The PDK used here is ASAP7 with modified .lib files: the timing, capacitance and power values were changed, while the .lef, .gds and wire RC files are unchanged. All results below are for the modified .lib, and differ from what the original PDK gives.

--- src/rtl/mfp_conv_window_if.sv ---
// Pixel-in / window-out bus of the convolution window builder.
// The master drives pixels and the shared advance; the slave returns ready and windows.
interface mfp_conv_window_if #(
    parameter int unsigned DataW = 8,
    parameter int unsigned ArrL  = 5
) ();
    logic                    en;
    logic                    in_valid;
    logic [DataW-1:0]        in_data;
    logic                    in_sol;
    logic                    in_ready;
    logic                    out_valid;
    logic [DataW*ArrL-1:0]   out_win;
    logic                    out_eol;

    modport master (
        output en, in_valid, in_data, in_sol,
        input  in_ready, out_valid, out_win, out_eol
    );

    modport slave (
        input  en, in_valid, in_data, in_sol,
        output in_ready, out_valid, out_win, out_eol
    );
endinterface

--- src/rtl/mfp_conv_window.sv ---
// Streaming centred ArrL-tap window builder with line-edge padding, one window per pixel.
// Define MFP_WIN_ZEROPAD_EN to pad line edges with zero instead of replicating edge pixels.
module mfp_conv_window #(
    parameter int unsigned DataW = 8,
    parameter int unsigned ArrL  = 5,
    parameter int unsigned LineW = 640,
    parameter int unsigned CntW  = 10
) (
    input logic               clk,
    input logic               aclr_n,
    mfp_conv_window_if.slave  win_bus
);
    localparam int unsigned H     = (ArrL - 1) / 2;
    localparam int unsigned WinW  = DataW * ArrL;
    localparam int unsigned FcntW = (H > 1) ? $clog2(H) : 1;

    localparam logic [1:0] ST_IDLE  = 2'd0;
    localparam logic [1:0] ST_RUN   = 2'd1;
    localparam logic [1:0] ST_FLUSH = 2'd2;

    logic [1:0]       r_state;
    logic [CntW-1:0]  r_col;
    logic [FcntW-1:0] r_fcnt;
    logic [WinW-1:0]  r_taps;
    logic [WinW-1:0]  r_out_win;
    logic             r_out_valid;
    logic             r_out_eol;

    logic [1:0]       w_state_d;
    logic [CntW-1:0]  w_col_d;
    logic [FcntW-1:0] w_fcnt_d;
    logic [WinW-1:0]  w_taps_d;
    logic             w_emit;
    logic             w_eol;
    logic             w_accept;
    logic [WinW-1:0]  w_sol_load;
    logic [DataW-1:0] w_pad;

`ifdef MFP_WIN_ZEROPAD_EN
    assign w_sol_load = {win_bus.in_data, {(WinW - DataW){1'b0}}};
    assign w_pad      = '0;
`else
    assign w_sol_load = {ArrL{win_bus.in_data}};
    assign w_pad      = r_taps[WinW-1 -: DataW];
`endif

    assign win_bus.in_ready  = win_bus.en && (r_state != ST_FLUSH);
    assign w_accept          = win_bus.in_valid && win_bus.in_ready;
    assign win_bus.out_valid = r_out_valid;
    assign win_bus.out_win   = r_out_win;
    assign win_bus.out_eol   = r_out_eol;

    always_comb begin
        w_state_d = r_state;
        w_col_d   = r_col;
        w_fcnt_d  = r_fcnt;
        w_taps_d  = r_taps;
        w_emit    = 1'b0;
        w_eol     = 1'b0;
        if (win_bus.en) begin
            case (r_state)
                ST_IDLE, ST_RUN: begin
                    if (w_accept) begin
                        if (win_bus.in_sol) begin
                            // start-of-line wins in RUN too: aborts the line without eol
                            w_taps_d  = w_sol_load;
                            w_col_d   = CntW'(1);
                            w_fcnt_d  = '0;
                            w_state_d = ST_RUN;
                        end else if (r_state == ST_RUN) begin
                            w_taps_d = {win_bus.in_data, r_taps[WinW-1:DataW]};
                            w_col_d  = r_col + CntW'(1);
                            w_emit   = (r_col >= CntW'(H));
                            if (r_col == CntW'(LineW - 1)) begin
                                w_state_d = ST_FLUSH;
                                w_fcnt_d  = '0;
                            end
                        end
                    end
                end
                ST_FLUSH: begin
                    w_taps_d = {w_pad, r_taps[WinW-1:DataW]};
                    w_emit   = 1'b1;
                    if (r_fcnt == FcntW'(H - 1)) begin
                        w_eol     = 1'b1;
                        w_state_d = ST_IDLE;
                        w_col_d   = '0;
                    end else begin
                        w_fcnt_d = r_fcnt + FcntW'(1);
                    end
                end
                default: w_state_d = ST_IDLE;
            endcase
        end
    end

    always_ff @(posedge clk or negedge aclr_n) begin
        if (!aclr_n) begin
            r_state     <= ST_IDLE;
            r_col       <= '0;
            r_fcnt      <= '0;
            r_taps      <= '0;
            r_out_win   <= '0;
            r_out_valid <= 1'b0;
            r_out_eol   <= 1'b0;
        end else if (win_bus.en) begin
            r_state     <= w_state_d;
            r_col       <= w_col_d;
            r_fcnt      <= w_fcnt_d;
            r_taps      <= w_taps_d;
            r_out_valid <= w_emit;
            r_out_eol   <= w_eol;
            if (w_emit) begin
                r_out_win <= w_taps_d;
            end
        end
    end
endmodule

--- src/flat_wrapper.sv ---
// flat-port wrapper written by rule: the top's interface ports become plain ports
module mfp_conv_window_flat 
#(
    parameter int unsigned DataW = 8,
    parameter int unsigned ArrL  = 5,
    parameter int unsigned LineW = 640,
    parameter int unsigned CntW  = 10
)
  (clk, aclr_n, win_bus_en, win_bus_in_valid, win_bus_in_data, win_bus_in_sol, win_bus_in_ready, win_bus_out_valid, win_bus_out_win, win_bus_out_eol);
  mfp_conv_window_if #(.DataW(DataW), .ArrL(ArrL)) win_bus_i ();
  input logic clk;
  input logic aclr_n;
  input wire logic [$bits(win_bus_i.en)-1:0] win_bus_en;
  input wire logic [$bits(win_bus_i.in_valid)-1:0] win_bus_in_valid;
  input wire logic [$bits(win_bus_i.in_data)-1:0] win_bus_in_data;
  input wire logic [$bits(win_bus_i.in_sol)-1:0] win_bus_in_sol;
  output wire logic [$bits(win_bus_i.in_ready)-1:0] win_bus_in_ready;
  output wire logic [$bits(win_bus_i.out_valid)-1:0] win_bus_out_valid;
  output wire logic [$bits(win_bus_i.out_win)-1:0] win_bus_out_win;
  output wire logic [$bits(win_bus_i.out_eol)-1:0] win_bus_out_eol;
  assign win_bus_i.en = win_bus_en;
  assign win_bus_i.in_valid = win_bus_in_valid;
  assign win_bus_i.in_data = win_bus_in_data;
  assign win_bus_i.in_sol = win_bus_in_sol;
  assign win_bus_in_ready = win_bus_i.in_ready;
  assign win_bus_out_valid = win_bus_i.out_valid;
  assign win_bus_out_win = win_bus_i.out_win;
  assign win_bus_out_eol = win_bus_i.out_eol;
  mfp_conv_window #(.DataW(DataW), .ArrL(ArrL), .LineW(LineW), .CntW(CntW)) u_core (.clk(clk), .aclr_n(aclr_n), .win_bus(win_bus_i));
endmodule
--- config.mk ---
export PLATFORM = asap7
export DESIGN_NAME = mfp_conv_window_flat
export DESIGN_NICKNAME = d
export VERILOG_FILES = /design/src/rtl/mfp_conv_window_if.sv /design/src/rtl/mfp_conv_window.sv /design/src/flat_wrapper.sv
export SDC_FILE = /design/constraint.sdc
export NUM_CORES = 1
export LEC_CHECK = 0
export ABC_CLOCK_PERIOD_IN_PS = 480
export BC_NLDM_LIB_FILES = /design/modified/asap7sc7p5t_AO_RVT_FF_nldm_211120.lib /design/modified/asap7sc7p5t_INVBUF_RVT_FF_nldm_220122.lib /design/modified/asap7sc7p5t_OA_RVT_FF_nldm_211120.lib /design/modified/asap7sc7p5t_SIMPLE_RVT_FF_nldm_211120.lib /design/modified/asap7sc7p5t_SEQ_RVT_FF_nldm_220123.lib
export BUFFER_PORTS_ARGS = -buffer_cell BUFx4_ASAP7_75t_R
export CAP_MARGIN = 0
export CORE_MARGIN = 1.2
export CORE_UTILIZATION = 65
export CORNER = BC
export CTS_CLUSTER_DIAMETER = 40
export DETAILED_ROUTE_END_ITERATION = 8
export PLACE_DENSITY_LB_ADDON = 0.12
export SLEW_MARGIN = 20
export SYNTH_ARGS = -nofsm -noshare
export SYNTH_HDL_FRONTEND = slang
export SYNTH_SLANG_ARGS = --single-unit
--- constraint.sdc ---
# times in ps, capacitances in fF
create_clock -name clk -period 480 [get_ports clk]
set_input_delay 0 -clock clk [delete_from_list [all_inputs] [get_ports clk]]
set_output_delay 0 -clock clk [all_outputs]
set_load 2 [all_outputs]
--- asap7_excerpts/config.mk ---
# Excerpt of asap7/config.mk
# The design's config.mk overrides what is set with ?=.
export DONT_USE_CELLS          = *x1p*_ASAP7* *xp*_ASAP7*
export DONT_USE_CELLS          += SDF* ICG*
export MIN_ROUTING_LAYER       ?= M2
export MIN_CLK_ROUTING_LAYER   ?= M4
export MAX_ROUTING_LAYER       ?= M7
--- asap7_excerpts/tech.lef ---
# Excerpt of asap7/lef/asap7_tech_1x_201209.lef
LAYER M1
  TYPE ROUTING ;
  DIRECTION VERTICAL ;
  PITCH 0.036 ;
  WIDTH 0.018 ;
END M1
LAYER M2
  TYPE ROUTING ;
  DIRECTION HORIZONTAL ;
  WIDTH 0.018 ;
  PITCH 0.045 0.036 ;
END M2
LAYER M3
  TYPE ROUTING ;
  DIRECTION VERTICAL ;
  PITCH 0.036 ;
  WIDTH 0.018 ;
END M3
LAYER M4
  TYPE ROUTING ;
  DIRECTION HORIZONTAL ;
  PITCH 0.048 ;
  WIDTH 0.024 ;
END M4
LAYER M5
  TYPE ROUTING ;
  DIRECTION VERTICAL ;
  PITCH 0.048 ;
  WIDTH 0.024 ;
END M5
LAYER M6
  TYPE ROUTING ;
  DIRECTION HORIZONTAL ;
  PITCH 0.064 ;
  WIDTH 0.032 ;
END M6
LAYER M7
  TYPE ROUTING ;
  DIRECTION VERTICAL ;
  PITCH 0.064 ;
  WIDTH 0.032 ;
  TYPE ROUTING ;
  DIRECTION VERTICAL ;
END M7
# Excerpt of asap7/lef/asap7sc7p5t_28_R_1x_220121a.lef
SITE asap7sc7p5t
  CLASS CORE ;
  SIZE 0.054 BY 0.270 ;
END asap7sc7p5t
--- asap7_excerpts/setRC.tcl ---
# Excerpt of asap7/setRC.tcl
# kohm/um and fF/um, for estimates until the routed wires are extracted.
set_layer_rc -layer M2 -resistance 4.62311E-02 -capacitance 1.84542E-01
set_layer_rc -layer M3 -resistance 3.63251E-02 -capacitance 1.53955E-01
set_layer_rc -layer M4 -resistance 2.03083E-02 -capacitance 1.89434E-01
set_layer_rc -layer M5 -resistance 1.93005E-02 -capacitance 1.71593E-01
set_layer_rc -layer M6 -resistance 1.18619E-02 -capacitance 1.76146E-01
set_layer_rc -layer M7 -resistance 1.25311E-02 -capacitance 1.47030E-01
set_wire_rc -signal -resistance 3.23151E-02 -capacitance 1.73323E-01
set_wire_rc -clock -resistance 5.13971E-02 -capacitance 1.44549E-01
--- asap7_excerpts/modified/cells.lib ---
/* modified .lib: these are not the original PDK's values */
/* Excerpt of the modified library that the flow read. Cells: for some kinds of gate, the type with
   the most total area after synthesis. It also covers part of the worst setup path after layout.
   Some of that path's arcs have their delay table, with only the index points near the path's slews
   and loads. Where several tables fit an arc's edges, the slowest sets its delay; tables that set
   no delay on this path are left out. Further tables are examples, with their first few index
   points only. All files have the units and conditions of the first. Everything else is left out.
   */
/* /design/modified/asap7sc7p5t_AO_RVT_FF_nldm_211120.lib (modified) */
library (asap7sc7p5t_AO_RVT_FF_nldm_211120) {
  delay_model : table_lookup;
  capacitive_load_unit (1,ff);
  leakage_power_unit : "1pW";
  time_unit : "1ps";
  voltage_unit : "1V";
  input_threshold_pct_fall : 50;
  input_threshold_pct_rise : 50;
  nom_voltage : 0.77;
  output_threshold_pct_fall : 50;
  output_threshold_pct_rise : 50;
  slew_lower_threshold_pct_fall : 10;
  slew_lower_threshold_pct_rise : 10;
  slew_upper_threshold_pct_fall : 90;
  slew_upper_threshold_pct_rise : 90;
  lu_table_template (delay_template_7x7_x1) {
    variable_1 : input_net_transition;
    variable_2 : total_output_net_capacitance;
  }
  power_lut_template (power_template_7x7_x1) {
    variable_1 : input_transition_time;
    variable_2 : total_output_net_capacitance;
  }
  cell (AO211x2_ASAP7_75t_R) {
    area : 0.23328;
    leakage_power () {
      value : 88.5626;
    }
    pin (Y) {
      direction : output;
      function : "(A1 * A2) + (B) + (C)";
      timing () {
        related_pin : "C";
        timing_sense : positive_unate;
        timing_type : combinational;
        when : "(A1 * !A2 * !B)";
        cell_rise (delay_template_7x7_x1) {
          index_1 ("80, 160");
          index_2 ("1.44, 2.88, 5.76");
          values ( \
            "39.0742, 42.5774, 48.2862", \
            "50.0606, 53.9461, 60.004" \
          );
        }
      }
      internal_power () {
        related_pin : "C";
        when : "(!A1 * !A2 * !B)";
        rise_power (power_template_7x7_x1) {
          index_1 ("5, 10");
          index_2 ("1.44, 2.88");
          values ( \
            "0.177378, 0.186089", \
            "0.167109, 0.175183" \
          );
        }
      }
    }
    pin (A1) {
      direction : input;
      capacitance : 0.949088;
    }
    pin (A2) {
      direction : input;
      capacitance : 0.89935;
    }
    pin (B) {
      direction : input;
      capacitance : 0.858595;
    }
    pin (C) {
      direction : input;
      capacitance : 0.896862;
    }
  }
}
/* /design/modified/asap7sc7p5t_INVBUF_RVT_FF_nldm_220122.lib (modified) */
library (asap7sc7p5t_INVBUF_RVT_FF_nldm_211120) {
  lu_table_template (delay_template_7x7_x1) {
    variable_1 : input_net_transition;
    variable_2 : total_output_net_capacitance;
  }
  cell (BUFx2_ASAP7_75t_R) {
    area : 0.0729;
    leakage_power () {
      value : 70.4527;
    }
    pin (Y) {
      direction : output;
      function : "A";
    }
    pin (A) {
      direction : input;
      capacitance : 0.507797;
    }
  }
  cell (BUFx3_ASAP7_75t_R) {
    area : 0.08748;
    pin (Y) {
      direction : output;
      function : "A";
      timing () {
        related_pin : "A";
        timing_sense : positive_unate;
        timing_type : combinational;
        cell_rise (delay_template_7x7_x1) {
          index_1 ("10, 20, 40, 80, 160");
          index_2 ("11.52, 23.04, 46.08");
          values ( \
            "24.8092, 35.9159, 57.9369", \
            "27.7112, 38.8216, 60.8592", \
            "31.7703, 42.8314, 64.8808", \
            "36.9854, 48.1129, 70.1674", \
            "43.6544, 54.7068, 76.8542" \
          );
        }
      }
    }
    pin (A) {
      direction : input;
      capacitance : 0.610291;
    }
  }
  cell (INVx1_ASAP7_75t_R) {
    area : 0.04374;
    leakage_power () {
      value : 23.8098;
    }
    pin (Y) {
      direction : output;
      function : "!A";
    }
    pin (A) {
      direction : input;
      capacitance : 0.827296;
    }
  }
  cell (INVx2_ASAP7_75t_R) {
    area : 0.05832;
    pin (Y) {
      direction : output;
      function : "!A";
      timing () {
        related_pin : "A";
        timing_sense : negative_unate;
        timing_type : combinational;
        cell_rise (delay_template_7x7_x1) {
          index_1 ("40, 80, 160");
          index_2 ("1.44, 2.88");
          values ( \
            "11.7465, 15.9977", \
            "15.7745, 21.5757", \
            "21.7682, 29.3175" \
          );
        }
      }
    }
    pin (A) {
      direction : input;
      capacitance : 1.59774;
    }
  }
}
/* /design/modified/asap7sc7p5t_OA_RVT_FF_nldm_211120.lib (modified) */
library (asap7sc7p5t_OA_RVT_FF_nldm_211120) {
  lu_table_template (delay_template_7x7_x1) {
    variable_1 : input_net_transition;
    variable_2 : total_output_net_capacitance;
  }
  power_lut_template (power_template_7x7_x1) {
    variable_1 : input_transition_time;
    variable_2 : total_output_net_capacitance;
  }
  cell (OA31x2_ASAP7_75t_R) {
    area : 0.2187;
    leakage_power () {
      value : 75.3973;
    }
    pin (Y) {
      direction : output;
      function : "(A1 * B1) + (A2 * B1) + (A3 * B1)";
      timing () {
        related_pin : "B1";
        timing_sense : positive_unate;
        timing_type : combinational;
        when : "(A1 * !A2 * !A3)";
        cell_rise (delay_template_7x7_x1) {
          index_1 ("10, 20");
          index_2 ("1.44, 2.88");
          values ( \
            "25.5172, 28.7183", \
            "27.761, 30.9616" \
          );
        }
      }
      internal_power () {
        related_pin : "B1";
        when : "(!A1 * !A2 * A3)";
        rise_power (power_template_7x7_x1) {
          index_1 ("5, 10, 20");
          index_2 ("1.44, 2.88, 5.76");
          values ( \
            "0.29173, 0.300909, 0.314413", \
            "0.286935, 0.29596, 0.30949", \
            "0.282872, 0.289285, 0.304328" \
          );
        }
      }
    }
    pin (A1) {
      direction : input;
      capacitance : 0.820562;
    }
    pin (A2) {
      direction : input;
      capacitance : 0.824179;
    }
    pin (A3) {
      direction : input;
      capacitance : 0.9733;
    }
    pin (B1) {
      direction : input;
      capacitance : 0.467178;
    }
  }
}
/* /design/modified/asap7sc7p5t_SIMPLE_RVT_FF_nldm_211120.lib (modified) */
library (asap7sc7p5t_SIMPLE_RVT_FF_nldm_250407) {
  lu_table_template (delay_template_7x7) {
    variable_1 : input_net_transition;
    variable_2 : total_output_net_capacitance;
  }
  cell (AND3x1_ASAP7_75t_R) {
    area : 0.08748;
    cell_leakage_power : 39.3342;
    leakage_power () {
      value : 39.3342;
    }
    pin (Y) {
      direction : output;
      function : "(A * B * C)";
    }
    pin (A) {
      direction : input;
      capacitance : 0.633722;
    }
    pin (B) {
      direction : input;
      capacitance : 0.594074;
    }
    pin (C) {
      direction : input;
      capacitance : 0.626054;
    }
  }
  cell (AND3x2_ASAP7_75t_R) {
    area : 0.10206;
    pin (Y) {
      direction : output;
      function : "(A * B * C)";
      timing () {
        related_pin : "A";
        timing_sense : positive_unate;
        timing_type : combinational;
        cell_rise (delay_template_7x7) {
          index_1 ("10, 20, 40");
          index_2 ("5.76, 11.52, 23.04");
          values ( \
            "44.7465, 57.7922, 82.0221", \
            "49.017, 62.0882, 86.2952", \
            "56.1108, 69.2852, 93.5676" \
          );
        }
      }
    }
    pin (A) {
      direction : input;
      capacitance : 0.634502;
    }
    pin (B) {
      direction : input;
      capacitance : 0.593965;
    }
    pin (C) {
      direction : input;
      capacitance : 0.626152;
    }
  }
  cell (NAND2x1_ASAP7_75t_R) {
    area : 0.08748;
    cell_leakage_power : 38.7021;
    leakage_power () {
      value : 38.7021;
    }
    pin (Y) {
      direction : output;
      function : "(!A) + (!B)";
      timing () {
        related_pin : "A";
        timing_sense : negative_unate;
        timing_type : combinational;
        cell_rise (delay_template_7x7) {
          index_1 ("5, 10, 20");
          index_2 ("0.72, 1.44, 2.88");
          values ( \
            "15.3548, 19.3193, 27.0256", \
            "18.6001, 22.5882, 30.3471", \
            "24.3427, 29.088, 37.1527" \
          );
        }
      }
    }
    pin (A) {
      direction : input;
      capacitance : 1.28399;
    }
    pin (B) {
      direction : input;
      capacitance : 1.28585;
    }
  }
  cell (NOR2x1_ASAP7_75t_R) {
    area : 0.08748;
    cell_leakage_power : 29.8174;
    leakage_power () {
      value : 29.8174;
    }
    pin (Y) {
      direction : output;
      function : "(!A * !B)";
      timing () {
        related_pin : "A";
        timing_sense : negative_unate;
        timing_type : combinational;
        cell_rise (delay_template_7x7) {
          index_1 ("5, 10, 20");
          index_2 ("0.72, 1.44, 2.88");
          values ( \
            "7.75681, 9.91643, 14.1404", \
            "9.1501, 11.3786, 15.6237", \
            "10.9451, 13.6021, 18.3191" \
          );
        }
      }
    }
    pin (A) {
      direction : input;
      capacitance : 1.12212;
    }
    pin (B) {
      direction : input;
      capacitance : 1.13732;
    }
  }
  cell (OR3x1_ASAP7_75t_R) {
    area : 0.08748;
    cell_leakage_power : 44.4121;
    leakage_power () {
      value : 44.4121;
    }
    pin (Y) {
      direction : output;
      function : "(A) + (B) + (C)";
      timing () {
        related_pin : "A";
        timing_sense : positive_unate;
        timing_type : combinational;
        cell_rise (delay_template_7x7) {
          index_1 ("5, 10");
          index_2 ("0.72, 1.44, 2.88");
          values ( \
            "11.0839, 13.3934, 17.722", \
            "12.6453, 14.9577, 19.2947" \
          );
        }
      }
    }
    pin (A) {
      direction : input;
      capacitance : 0.660232;
    }
    pin (B) {
      direction : input;
      capacitance : 0.619319;
    }
    pin (C) {
      direction : input;
      capacitance : 0.652731;
    }
  }
  cell (TIEHIx1_ASAP7_75t_R) {
    area : 0.04374;
    cell_leakage_power : 0.605392;
    leakage_power () {
      value : 0.605392;
    }
    pin (H) {
      direction : output;
      function : "1";
    }
  }
}
/* /design/modified/asap7sc7p5t_SEQ_RVT_FF_nldm_220123.lib (modified) */
library (asap7sc7p5t_SEQ_RVT_FF_nldm_220123) {
  lu_table_template (delay_template_7x7) {
    variable_1 : input_net_transition;
    variable_2 : total_output_net_capacitance;
  }
  power_lut_template (passive_power_template_7x1) {
    variable_1 : input_transition_time;
  }
  cell (DFFASRHQNx1_ASAP7_75t_R) {
    area : 0.37908;
    leakage_power () {
      value : 127.75;
    }
    pin (QN) {
      direction : output;
      function : "IQN";
      timing () {
        related_pin : "CLK";
        timing_sense : non_unate;
        timing_type : rising_edge;
        cell_fall (delay_template_7x7) {
          index_1 ("10, 20, 40");
          index_2 ("2.88, 5.76, 11.52");
          values ( \
            "94.1743, 112.954, 143.247", \
            "99.6432, 118.423, 148.712", \
            "107.712, 126.507, 156.814" \
          );
        }
      }
    }
    pin (CLK) {
      direction : input;
      capacitance : 0.417616;
      internal_power () {
        when : "(!D * !RESETN * !SETN * !QN)";
        rise_power (passive_power_template_7x1) {
          index_1 ("5, 10");
          values ( \
            "0.478335, 0.471414" \
          );
        }
      }
    }
    pin (D) {
      direction : input;
      capacitance : 0.517446;
    }
    pin (RESETN) {
      direction : input;
      capacitance : 0.666414;
    }
    pin (SETN) {
      direction : input;
      capacitance : 0.966502;
    }
    ff (IQN,IQNN) {
      clear : "!SETN";
      clocked_on : "CLK";
      next_state : "!D";
      preset : "!RESETN";
    }
  }
}
Results with the modified .lib:
; The excerpt's cells in the synthesized netlist
[synth_cells_by_type]
columns = cell, count, area_um2
row1 = DFFASRHQNx1, 95, 36.013
row2 = OA31x2, 64, 13.997
row3 = AO211x2, 40, 9.331
row4 = INVx1, 90, 3.937
row5 = BUFx2, 45, 3.280
row6 = NAND2x1, 36, 3.149
row7 = AND3x1, 14, 1.225
row8 = BUFx3, 8, 0.700
row9 = OR3x1, 6, 0.525
row10 = NOR2x1, 2, 0.175
row11 = INVx2, 1, 0.058
row12 = TIEHIx1, 1, 0.044
row13 = types not in the excerpt (15), 142, 15.630
row14 = all cells, 544, 88.063

; Cell delays on the worst setup path of the routed design
; Loads are pin plus wire capacitance. Wire resistance can move a delay away from a plain table lookup.
[layout_launch]
kind = register to register
launch_clock_arrival_ps = 51.6
[layout_arcs]
columns = cell, arc, edges, input_wire_delay_ps, in_slew_ps, output_load_fF, arc_delay_ps
row1 = DFFASRHQNx1, CLK -> QN, rise -> fall, 0.0, 21.7, 6.76, 124.1
row2 = INVx2, A -> Y, fall -> rise, 0.6, 90.8, 0.76, 13.7
row3 = BUFx3, A -> Y, rise -> rise, 0.1, 17.1, 14.08, 28.1
row4 = AND3x2, A -> Y, rise -> rise, 1.1, 36.1, 17.13, 76.5
row5 = BUFx3, A -> Y, rise -> rise, 7.5, 96.3, 30.99, 50.1
row6 = AO211x2, C -> Y, rise -> rise, 13.9, 88.3, 0.65, 38.3
row7 = OA31x2, B1 -> Y, rise -> rise, 0.1, 12.5, 0.69, 24.4
[layout_path_end]
t_arrival_ps = 430.0
required_ps = 508.6
path_slack_ps = 78.6

Results with the modified .lib:
==> results.yml <==
run_status:
  status: "finished, final reports clean"
pwr:
  p_per_area_mw_per_mm2: 15300
  ir_drop_uv: 6240
  p_leak_nw: 30.5
  intPower_mw: 1.15
  switching_share_pct: 26.7
  p_clk_share_pct: 16.9
  switchingPower_uw: 420
  seqPwrFrac_pct: 42.3
  combPwrFrac_pct: 40.9
logic_synthesis:
  ys_seq_elements: 95
  syn-instance-count: 544
  synth.most_common_cell: "DFFASRHQNx1"
  synth_largest_area_cell: "DFFASRHQNx1"
  netlist_top_cells_count: "DFFASRHQNx1 (95), INVx1 (90), OA31x2 (64)"
  ys_types: 27
  synth_area_sq_um: 88.1
  async_flop_share_pct: 100
  synth_ff_type: "DFFASRHQNx1"
  synth_top_area_share_pct: 40.9
  ys_seq_area_share_pct: 40.9
  synth_area_leaders: "DFFASRHQNx1 (41%), OA31x2 (16%), AO211x2 (11%)"
  ys_warn_count: 1
  synth.avg_cell_area_sq_um: 0.162
critical_path:
  critPathBufInv: 3
  critical_path.top_delay_family: "flip-flops"
  crit_slowest_cell: "DFFASRHQNx1"
  end_kind: "register"
  critPathKind: "reg2reg"
  cp.required_ps: 509
  arrival_ps: 430
  path_max_fanout: 27
  crit_top_cell: "BUFx3"
  path_cells: "INVx2 > BUFx3 > AND3x2 > BUFx3 > AO211x2 > OA31x2"
  start_kind: "register"
  cpPeakStageDelay_ps: 124
placed_design:
  hpwl_um: 1140
  place_area_sq_um: 97.7
  place.gp.congestion: 0.551
  io_buffer_count: 55
floorplanning:
  core-area_sq_um: 131
  ioPinCount: 56
  dieArea_sq_um: 197
  start_util_pct: 67.2
  die_x_um: 14.0
  placementRows: 42
  fp.dieH_um: 14.0
clock_tree:
  clockRootBuffer: "BUFx4"
  numClockSinks: 95
  cts_tree: "done"
  cts_inserted_buffers: 9
  postCtsHoldBufs: 34
  clkTransAtPathRegs_ps: 22
  cts_max_level: 3
  clk_latency_ps: 52
  clock_path_buffers: 2
  cts_setup_buffers: 0
global_routing:
  grt_max_degree: 82
  gr-total-overflow: 0
  grt_pass1_vias: 5595
  track_usage_pct: 11.6
  grt_pass1_wl_um: 2930
route:
  viasPerCell: 7.83
  routed_wl_um: 1840
  wl_per_cell_um: 2.34
  drc_errors: 0
  drt_iter0_drc: 173
  first_pass_iters: 4
  vias: 6152
  ant_nets: 0
layout:
  diodes: 0
  drive_above_1_share_pct: 37.2
  area_growth_pct: 16.8
  design_area_sq_um: 103
  nNetsFinal: 710
sta:
  fin_setup_tns_ps: 0
  finalClockSkew_ps: 3.64
  setup_viol: 0
  hold_viol_final: 0
  rsz0062_at_grt: "false"
  min_period_over_period_pct: 83.6
  period_needed_ps: 401
  drv_slew: 0
  fmax_mhz: 2490
  worst_pin_slew_ps: 178
  relSlewSlack_pct: 44.4
worst_hold_path:
  min_path_type: "in2reg"
run:
  cap_violations: 0
-- worst min-delay path: cells and delay by family --
family	cells	cell delay, ps
buffers and inverters	2	31
AOI/OAI and AO/OA	2	49
-- layout make-up --
type / count / area (sq um)
multi-input cells: 304 / 44.4
flip-flops and latches: 95 / 36.0
fillers: 589 / 28.2
repair buffers: 101 / 9.30
tie cells: 95 / 4.16
inverters: 91 / 4.01
well taps: 84 / 2.45
clock buffers: 14 / 2.43
clock inverters: 2 / 0.131
-- cell usage in the layout (no fill, tap or decap), drive strengths merged, types with 17 or more instances in the layout --
cell type,synthesis,layout
BUF,53,115
DFFASRHQN,95,95
TIEHI,1,95
INV,91,93
OA31,64,64
AO211,40,40
NAND2,36,36
AO32,34,34
AOI21,23,23
AO21,23,23
OA21,17,17
-- state kept, by name, summed over array words and instances (netlist names) --
register and flops:
u_core.r_taps 40, u_core.win_bus.out_win 40, u_core.r_col 10, u_core.r_state 2, u_core.r_fcnt 1, u_core.win_bus.out_eol 1
u_core.win_bus.out_valid 1
-- routing by layer --
layer,GRT usage [%],routed length [um],part of all wire (%),vias up
M7,0,0,0,-
M4,2.53,208,11,56
M3,24.9,970,53,496
M1,-,-,-,2153
M2,26.1,610,33,3447
M6,0,0,0,0
M5,2.75,47,2.6,0
-- metrics by stage --
stage          hold slack, ps  cells  utilization [%]  power (mW)  setup slack [ps]
2_1_floorplan           -33.0    638                -        1.13               188
3_3_place_gp             10.9    736             74.6        1.30               104
3_5_place_dp             9.19    736             74.6        1.31              98.0
4_1_cts                 0.592    786             78.5        1.57              91.6
5_1_grt                 0.104    786             78.5        1.61              77.7
6_report                 2.70    786             78.5        1.57              78.6
-- power by group through the flow --
stage / combinational [mW] / clock [mW] / sequential, mW
global placement: 0.625 / 0 / 0.675
global route: 0.665 / 0.272 / 0.670
finish: 0.642 / 0.265 / 0.664
floorplan: 0.464 / 0 / 0.665
CTS: 0.643 / 0.265 / 0.664
detailed placement: 0.631 / 0 / 0.677
-- cells by family after synthesis --
group,Yosys count,share of synthesized area [%]
buffers and inverters,144,9.06
and+or+nand+nor,75,7.86
other,1,0.0497
AOI/OAI and AO/OA,229,42.1
DFF,95,40.9
-- path summary, 6_finish.rpt --
| kind | to | cells after the start | from | slack [ps] |
|---|---|---|---|---|
| setup reg to reg | u_core.win_bus.out_win[10] | 6 | u_core.r_state[1] | 79 |
| hold reg to reg | u_core.win_bus.out_eol | 1 | u_core.win_bus.out_eol | 71 |
| setup / recovery | u_core.win_bus.out_win[10] | 6 | u_core.r_state[1] | 79 |
| hold / removal | u_core.r_taps[35] | 4 | win_bus_in_data[3] | 3 |
| min in group asynchronous | u_core.r_taps[7] | 7 | aclr_n | 7 |
| max in group asynchronous | u_core.r_col[3] | 8 | aclr_n | 406 |
Power figures use the tool's default switching activity.
